[src/rtl/tdm_pkg.sv]
// tdm_pkg: frame format and state encoding shared by both ends of the TDM path
package tdm_pkg;
   localparam int TDM_NCH = 4;
   localparam int TDM_SW  = 8;
   typedef enum logic {HUNT = 1'b0, RUN = 1'b1} tdm_state_e;
endpackage

[src/rtl/tdm_demux_if.sv]
// tdm_demux_if: serial input and per-channel output bundle of the TDM demux
interface tdm_demux_if import tdm_pkg::*; #(
   parameter int NCH = TDM_NCH,
   parameter int SW  = TDM_SW
);
   logic              en;
   logic              din;
   logic              fsync;
   logic [NCH*SW-1:0] dout;
   logic [NCH-1:0]    dvalid;
   logic              frame_done;
   logic              sync_err;
   logic              locked;
   modport master (output en, din, fsync, input dout, dvalid, frame_done, sync_err, locked);
   modport slave  (input en, din, fsync, output dout, dvalid, frame_done, sync_err, locked);
endinterface

[src/rtl/tdm_sipo.sv]
// tdm_sipo: serial-in/parallel-out shift register; the parallel word includes the bit being sampled
module tdm_sipo #(
   parameter int SW = 8
) (
   input  logic          clk,
   input  logic          rst,
   input  logic          en,
   input  logic          din,
   output logic [SW-1:0] q
);
   logic [SW-2:0] r;
   assign q = {r, din};
   // keep the newest SW-1 accepted bits, MSB first
   always_ff @(posedge clk or posedge rst)
      if (rst) r <= '0;
      else if (en) r <= q[SW-2:0];
endmodule

[src/rtl/tdm_demux.sv]
// tdm_demux: splits a framed serial TDM stream into registered per-channel words
module tdm_demux import tdm_pkg::*; #(
   parameter int NCH = TDM_NCH,
   parameter int SW  = TDM_SW
) (
   input logic        clk,
   input logic        rst,
   tdm_demux_if.slave bus
);
   localparam int CW = $clog2(NCH);
   localparam int BW = $clog2(SW);
   tdm_state_e        state;
   logic [CW-1:0]     slot_cnt;
   logic [BW-1:0]     bit_cnt;
   logic [SW-1:0]     word;
   logic [NCH*SW-1:0] dout;
   logic [NCH-1:0]    dvalid;
   logic              frame_done, sync_err, at_bound, last_bit, last_slot, sh_en;
   // frame position decode; a bit is shifted unless it is thrown away while hunting or on a lost sync
   always_comb begin
      at_bound  = bit_cnt == '0 && slot_cnt == '0;
      last_bit  = bit_cnt == BW'(SW - 1);
      last_slot = slot_cnt == CW'(NCH - 1);
      sh_en     = bus.en && (state == HUNT ? bus.fsync : bus.fsync || !at_bound);
   end
   tdm_sipo #(.SW(SW)) u_sipo (
      .clk (clk),
      .rst (rst),
      .en  (sh_en),
      .din (bus.din),
      .q   (word)
   );
   // lock FSM, slot/bit counters and registered channel outputs
   always_ff @(posedge clk or posedge rst)
      if (rst) begin
         state      <= HUNT;
         slot_cnt   <= '0;
         bit_cnt    <= '0;
         dout       <= '0;
         dvalid     <= '0;
         frame_done <= 1'b0;
         sync_err   <= 1'b0;
      end else begin
         dvalid     <= '0;
         frame_done <= 1'b0;
         sync_err   <= 1'b0;
         if (bus.en) begin
            if (state == HUNT) begin
               if (bus.fsync) begin
                  state    <= RUN;
                  bit_cnt  <= BW'(1);
                  slot_cnt <= '0;
               end
            end else if (at_bound) begin
               if (bus.fsync) bit_cnt <= BW'(1);
               else begin
                  sync_err <= 1'b1;
                  state    <= HUNT;
               end
            end else if (bus.fsync) begin
               sync_err <= 1'b1;
               bit_cnt  <= BW'(1);
               slot_cnt <= '0;
            end else if (last_bit) begin
               bit_cnt    <= '0;
               slot_cnt   <= last_slot ? '0 : slot_cnt + 1'b1;
               frame_done <= last_slot;
               for (int k = 0; k < NCH; k++)
                  if (slot_cnt == CW'(k)) begin
                     dout[k*SW +: SW] <= word;
                     dvalid[k]        <= 1'b1;
                  end
            end else bit_cnt <= bit_cnt + 1'b1;
         end
      end
   assign bus.dout       = dout;
   assign bus.dvalid     = dvalid;
   assign bus.frame_done = frame_done;
   assign bus.sync_err   = sync_err;
   assign bus.locked     = state == RUN;
endmodule

[src/flat_wrapper.sv]
// flat-port wrapper written by rule: the top's interface ports become plain ports
module tdm_demux_flat import tdm_pkg::*;
#(
   parameter int NCH = TDM_NCH,
   parameter int SW  = TDM_SW
)
  (clk, rst, bus_en, bus_din, bus_fsync, bus_dout, bus_dvalid, bus_frame_done, bus_sync_err, bus_locked);
  tdm_demux_if #(.NCH(NCH), .SW(SW)) bus_i ();
  input logic clk;
  input logic rst;
  input wire logic [$bits(bus_i.en)-1:0] bus_en;
  input wire logic [$bits(bus_i.din)-1:0] bus_din;
  input wire logic [$bits(bus_i.fsync)-1:0] bus_fsync;
  output wire logic [$bits(bus_i.dout)-1:0] bus_dout;
  output wire logic [$bits(bus_i.dvalid)-1:0] bus_dvalid;
  output wire logic [$bits(bus_i.frame_done)-1:0] bus_frame_done;
  output wire logic [$bits(bus_i.sync_err)-1:0] bus_sync_err;
  output wire logic [$bits(bus_i.locked)-1:0] bus_locked;
  assign bus_i.en = bus_en;
  assign bus_i.din = bus_din;
  assign bus_i.fsync = bus_fsync;
  assign bus_dout = bus_i.dout;
  assign bus_dvalid = bus_i.dvalid;
  assign bus_frame_done = bus_i.frame_done;
  assign bus_sync_err = bus_i.sync_err;
  assign bus_locked = bus_i.locked;
  tdm_demux #(.NCH(NCH), .SW(SW)) u_core (.clk(clk), .rst(rst), .bus(bus_i));
endmodule
[config.mk]
export PLATFORM = asap7
export DESIGN_NAME = tdm_demux_flat
export DESIGN_NICKNAME = d
export VERILOG_FILES = /design/src/rtl/tdm_pkg.sv /design/src/rtl/tdm_demux_if.sv /design/src/rtl/tdm_sipo.sv /design/src/rtl/tdm_demux.sv /design/src/flat_wrapper.sv
export SDC_FILE = /design/constraint.sdc
export NUM_CORES = 1
export LEC_CHECK = 0
export BUFFER_PORTS_ARGS = -buffer_cell BUFx4_ASAP7_75t_R
export CORE_MARGIN = 1.5
export CORE_UTILIZATION = 35
export CORNER = TC
export DETAILED_ROUTE_END_ITERATION = 16
export PLACE_DENSITY = 0.55
export SLEW_MARGIN = 40
export SYNTH_ARGS = -nofsm -noshare
export SYNTH_HDL_FRONTEND = slang
export SYNTH_HIERARCHICAL = 1
export SYNTH_MINIMUM_KEEP_SIZE = 0
export SYNTH_SLANG_ARGS = --single-unit
[constraint.sdc]
# times in ps, capacitances in fF
create_clock -name clk -period 510 [get_ports clk]
set_input_delay 25.5 -clock clk [delete_from_list [all_inputs] [get_ports clk]]
set_output_delay 25.5 -clock clk [all_outputs]
set_load 5 [all_outputs]
==> results of run 1 <==
-- worst min path at each step --
stage           start             endpoint  slack [ps]  cells past startpoint
2_1_floorplan     rst   u_core/u_sipo/r[0]          19                      1
3_3_place_gp      rst   u_core/u_sipo/r[0]          50                      2
3_5_place_dp      rst   u_core/u_sipo/r[2]          50                      2
4_1_cts        bus_en  u_core/bus.sync_err           1                      3
5_1_grt           rst   u_core/bus.dout[1]           3                      4
6_report          rst   u_core/bus.dout[1]           5                      4
-- kinds of logic after synthesis --
group,count (synthesis)
AOI/OAI and AO/OA,50
xor gates and xnor gates,1
buffers and inverters,66
DFF,50
other,2
and+or+nand+nor,60
-- repair_timing --
item | CTS | global route
gates resized for setup | 0 | 0
setup buffers | 0 | 0
hold buffers | 5 | 2
hold endpoints to repair | 11 | 8
-- metrics by stage --
step | cells | area [um^2] | total power (uW)
finish | 397 | 42.7 | 384
global route | 397 | 42.7 | 399
CTS | 393 | 42.1 | 386
detailed placement | 380 | 40.9 | 325
global placement | 380 | 40.9 | 324
floorplan | 277 | 35.9 | 284
-- worst register-to-register path, stage by stage, from the launching register on --
cell and delay [ps]:
DFFASRHQNx1 94, OR4x2 61, OR5x1 102, NAND2x1 33, OA21x2 25
-- layout by cell type, fill, tap and decap left out, drive strengths merged --
| cell | instances |
|---|---|
| AO22 | 1 |
| AOI21 | 1 |
| OAI21 | 1 |
| XNOR2 | 1 |
| AO21 | 5 |
| AND3 | 2 |
| OR4 | 3 |
| OA21 | 42 |
| NOR2 | 3 |
| AND4 | 3 |
| NAND2 | 25 |
| INV | 57 |
| TIEHI | 50 |
| OR2 | 9 |
| AND2 | 1 |
| BUF | 59 |
| OR3 | 10 |
| OR5 | 3 |
| AND5 | 1 |
| DFFASRHQN | 50 |
-- layer usage --
| layer | GRT usage, % | routed length (um) | vias up |
|---|---|---|---|
| M3 | 10.2 | 326 | 118 |
| M2 | 10.7 | 253 | 1215 |
| M5 | 1.62 | 25 | 0 |
| M7 | 0 | 0 | - |
| M6 | 0 | 0 | 0 |
| M1 | - | - | 849 |
| M4 | 1.48 | 41 | 32 |
-- power by group through the flow --
stage / Clock, uW / Combinational, uW / Sequential (uW)
finish: 62.4 / 160 / 161
global route: 66.9 / 169 / 163
CTS: 63.3 / 161 / 161
detailed placement: 0 / 160 / 165
global placement: 0 / 159 / 165
floorplan: 0 / 124 / 160
-- area by class of cell --
type	count	area share, %
flip-flops and latches	50	44.4
repair buffers	52	12.6
inverters	56	5.87
clock buffers	7	1.67
well taps	70	4.78
multi-input cells	111	25.3
clock inverters	1	0.239
tie cells	50	5.12
-- state kept, by name, summed over array words and instances (netlist names) --
register / flops
u_core/bit_cnt: 3
u_core/u_sipo/r: 7
u_core/bus.sync_err: 1
u_core/bus.dout: 32
u_core/bus.dvalid: 4
u_core/bus.locked: 1
u_core/slot_cnt: 2
==> flow_summary.ini, run 1 <==
[place]
port_buffers = 43
pre_cts_ws_ps = 189
place_congestion = 0.494
dp_hpwl_um = 469

[routing]
dr_total_vias = 2214
dr.pass1.iters = 2
viasPerCell = 5.58
antenna_left = 0
drc_errors = 0
drt_iter0_drc = 47
wl_per_cell_um = 1.62
wl_um = 645

[sta]
whs_ps = 4.90
fin_crit_ps = 331
worst_slew_pin_slew_ps = 142
finalSetupViolCount = 0
slew_violations = 0
timing.fmax_ghz = 3.02
fin_setup_tns_ps = 0
finalCritPeriodShare_pct = 64.9
hold_viol_final = 0
finClkSkew_ps = 6.91
finalWorstSetupSlack_ps = 179
rsz0062_at_grt = no
slew-limit-headroom_pct = 55.8

[pwr]
p_int_uw = 235
switching_share_pct = 38.8
vdd_drop_max_v = 0.00210
p_sw_uw = 149
p_leak_uw = 0.0310
combPwrFrac_pct = 41.8
p_per_area_mw_per_mm2 = 8990
seq_power_share_pct = 42.0
clockPowerShare_pct = 16.2

[setup_path]
worst-r2r-cell-count = 4
slowest_stage = OR5x1
critPathTopFamily = simple AND/OR/NAND/NOR gates
critPathMaxFanout = 16
endpoint_kind = flop
path_class = flop to flop
cp_cell_sequence = OR4x2 > OR5x1 > NAND2x1 > OA21x2
r2r-start = u_core/bus.locked
r2r_slack_ps = 179
crit_path_start_kind = flop
crit_start = u_core/bus.locked
cp_data_required_time_ps = 552
reg2reg_to = u_core/bus.dout[23]
crit_cells = 4
path_buf_inv = 0
crit_end = u_core/bus.dout[23]
crit_arrival_ps = 373
slowest_delay_ps = 102

[synth]
ys.warnings.count = 34
synth-compound-area-share_pct = 15.1
synth_comb_area_leader = simple AND/OR/NAND/NOR gates
postSynthAreaPerCell_um2 = 0.147
yosys.area_share.simple_pct = 16.5
ys_top_cells_by_area = DFFASRHQNx1 56%, OA21x2 13%, INVx1 7.0%, NAND2x1 6.5%, OR3x1 2.6%
netlist_area_um2 = 33.8
synthCells = 229
async_flop_share_pct = 100
synth_ff_type = DFFASRHQNx1
yosysMostFrequentCell = INVx1
synth_top_area_share_pct = 56.1
ys_seq_area_share_pct = 56.1
synth_fa_ha_area_share_pct = 0
synth_cell_types = 26
synth_commonest_cells = 54 x INVx1, 50 x DFFASRHQNx1, 42 x OA21x2
synth_top_area_cell = DFFASRHQNx1
synth_xor_area_share_pct = 0.475
ys_ff_latch = 50

[global_routing]
grtUsageTotal_pct = 4.94
grt_pass1_vias = 2083
grt_pass1_wl_mm = 1.05
grt_overflow = 0
grt_max_degree = 44

[floorplanning]
dieArea_um2 = 164
start_util_pct = 36.6
ios = 44
std_cell_rows = 35
die_w_um = 12.8
coreArea_um2 = 92.4
die_h_um = 12.8

[final_layout]
finalNetCount = 331
syn_to_final_growth_pct = 26.5
antenna_cells = 0
seqCellArea_um2 = 19.0
layout-drive-gt1-share_pct = 36.7
fillerInstances = 493
multi_input_area_um2 = 10.8
fin_util_pct = 46.2

[clocking]
clockRootBuffer = BUFx2
cts.clk_slew.worst_paths_ps = 47
cts_sinks = 50
clock_path_buffers = 2
htree_levels = 2
cts_inserted_buffers = 5
clk_latency_ps = 59
tritoncts = done

[run]
drv_cap = 0

[run_status]
status = completed

[min_path]
hp-class = input port to asynchronous set/reset pin
Power figures use the tool's default switching activity.
==> run 2, diff against run 1 <==
PLACE_DENSITY = 0.57   (was 0.55)
clock period = 280 ps   (was 510 ps; I/O delays follow)
==> flow_summary.ini, run 2 (synthesis gave the netlist of run 1 again) <==
[run_status]
status = completed

[sta]
finClkSkew_ps = 7.26
finalCritPeriodShare_pct = 96.3
fin_setup_tns_ps = 0
slew-limit-headroom_pct = 76.6
finalSetupViolCount = 0
worst_slew_pin_slew_ps = 75.0
slew_violations = 0
rsz0062_at_grt = no
hold_viol_final = 0
timing.fmax_ghz = 3.71
fin_crit_ps = 270

[place]
place_area_um2 = 41.8
port_buffers = 43
dp_cells = 390
place_congestion = 0.527
dp_hpwl_um = 476

[setup_path]
path_class = flop to flop
crit_arrival_ps = 311
critPathMaxFanout = 9
cp_cell_sequence = OR4x2 > OR5x2 > INVx3 > OA21x2
slowest_delay_ps = 76
crit_path_start_kind = flop
slowest_stage = OR5x2
endpoint_kind = flop
cp_data_required_time_ps = 321

[clocking]
cts_sinks = 50
tritoncts = done
clockRootBuffer = BUFx2
clk_latency_ps = 58
clock_path_buffers = 2
htree_levels = 2
cts.clk_slew.worst_paths_ps = 47
cts_inserted_buffers = 5

[routing]
dr_total_vias = 2262
wl_per_cell_um = 1.54
dr.pass1.iters = 4
antenna_left = 0
wl_um = 632
drt_iter0_drc = 46
viasPerCell = 5.50
drc_errors = 0

[final_layout]
fin_util_pct = 47.5
layout_commonest_cell = INVx1
largest-register = u_core/bus.dout
antenna_cells = 0
finalNetCount = 345
largest_reg_flops = 32
instances_no_fill = 411
top_regs = u_core/bus.dout x32, u_core/u_sipo/r x7, u_core/bus.dvalid x4
layout_common_cells = 53 x INVx1, 50 x DFFASRHQNx1, 50 x TIEHIx1
fin_area_um2 = 43.9
layout-drive-gt1-share_pct = 39.6
syn_to_final_growth_pct = 30.0

[floorplanning]
die_w_um = 12.8
ios = 44
dieArea_um2 = 164
std_cell_rows = 35
die_h_um = 12.8
start_util_pct = 36.6
coreArea_um2 = 92.4

[global_routing]
grt_pass1_wl_mm = 1.03
grtUsageTotal_pct = 4.85
grt_overflow = 0
grt_pass1_vias = 2053
grt_max_degree = 44

[run]
drv_cap = 0

[pwr]
vdd_drop_max_v = 0.00471
total_power_uw = 716
p_per_area_mw_per_mm2 = 16300
p_leak_uw = 0.0331

[min_path]
hp-class = input port to flop
==> run 2: changes by cell type in the layout (fill, tap and decap cells not counted), sizes merged <==
cell / before / now
BUF: 59 / 73
==> run 2: final cells by class <==
cell class	count	area (um^2)
Fill cell	518	48.5
Sequential cell	50	19.0
Multi-Input combinational cell	111	10.8
Timing Repair Buffer	66	6.56
Inverter	56	2.51
Tie cell	50	2.19
Tap cell	70	2.04
Clock buffer	7	0.714
Clock inverter	1	0.102
==> run 2: where the power goes <==
| part | switching [uW] | internal, uW | leakage, uW | total [uW] |
|---|---|---|---|---|
| sequential | 29.8 | 251 | 0.00875 | 281 |
| clock | 67.3 | 44.6 | 0.000946 | 112 |
| combinational | 177 | 146 | 0.0234 | 323 |
==> run 2: path summary, 6_finish.rpt <==
check	slack (ps)	depth (start not counted)	startpoint	endpoint
min in group asynchronous	15	5	rst	u_core/bus.dout[3]
max in group asynchronous	202	6	rst	u_core/bus.dout[14]
setup / recovery	10	4	u_core/bit_cnt[1]	u_core/bus.dout[29]
hold / removal	8	5	bus_din	u_core/u_sipo/r[0]
setup reg to reg	10	4	u_core/bit_cnt[1]	u_core/bus.dout[29]
hold reg to reg	64	2	u_core/u_sipo/r[3]	u_core/u_sipo/r[4]
==> run 2: layer usage <==
layer / routed length [um] / vias up / global-route usage, %
M2: 269 / 1263 / 11.3
M7: 0 / - / 0
M6: 0 / 0 / 0
M3: 311 / 92 / 9.58
M5: 23 / 0 / 1.62
M4: 28 / 30 / 1.11
M1: - / 877 / -
==> run 2: worst max-delay path: cells and delay by family, from the launching register on <==
kind,cells,cell delay [ps]
compound gates,1,26
flops,1,70
simple gates,2,132
buf+inv,1,25
==> run 2: per-stage QoR <==
stage | worst slack [ps] | hold WS, ps
3_3_place_gp | 16.7 | 38.0
3_5_place_dp | 13.1 | 38.2
5_1_grt | 1.86 | 6.12
2_1_floorplan | 3.83 | 7.58
4_1_cts | 4.08 | 4.69
6_report | 10.4 | 7.56
==> run 2: what timing repair did <==
item	CTS	global route
resized for setup	0	2
hold buffers	9	2
endpoints found under the setup margin	0	14
endpoints found under the hold margin	16	9
setup buffers	0	0
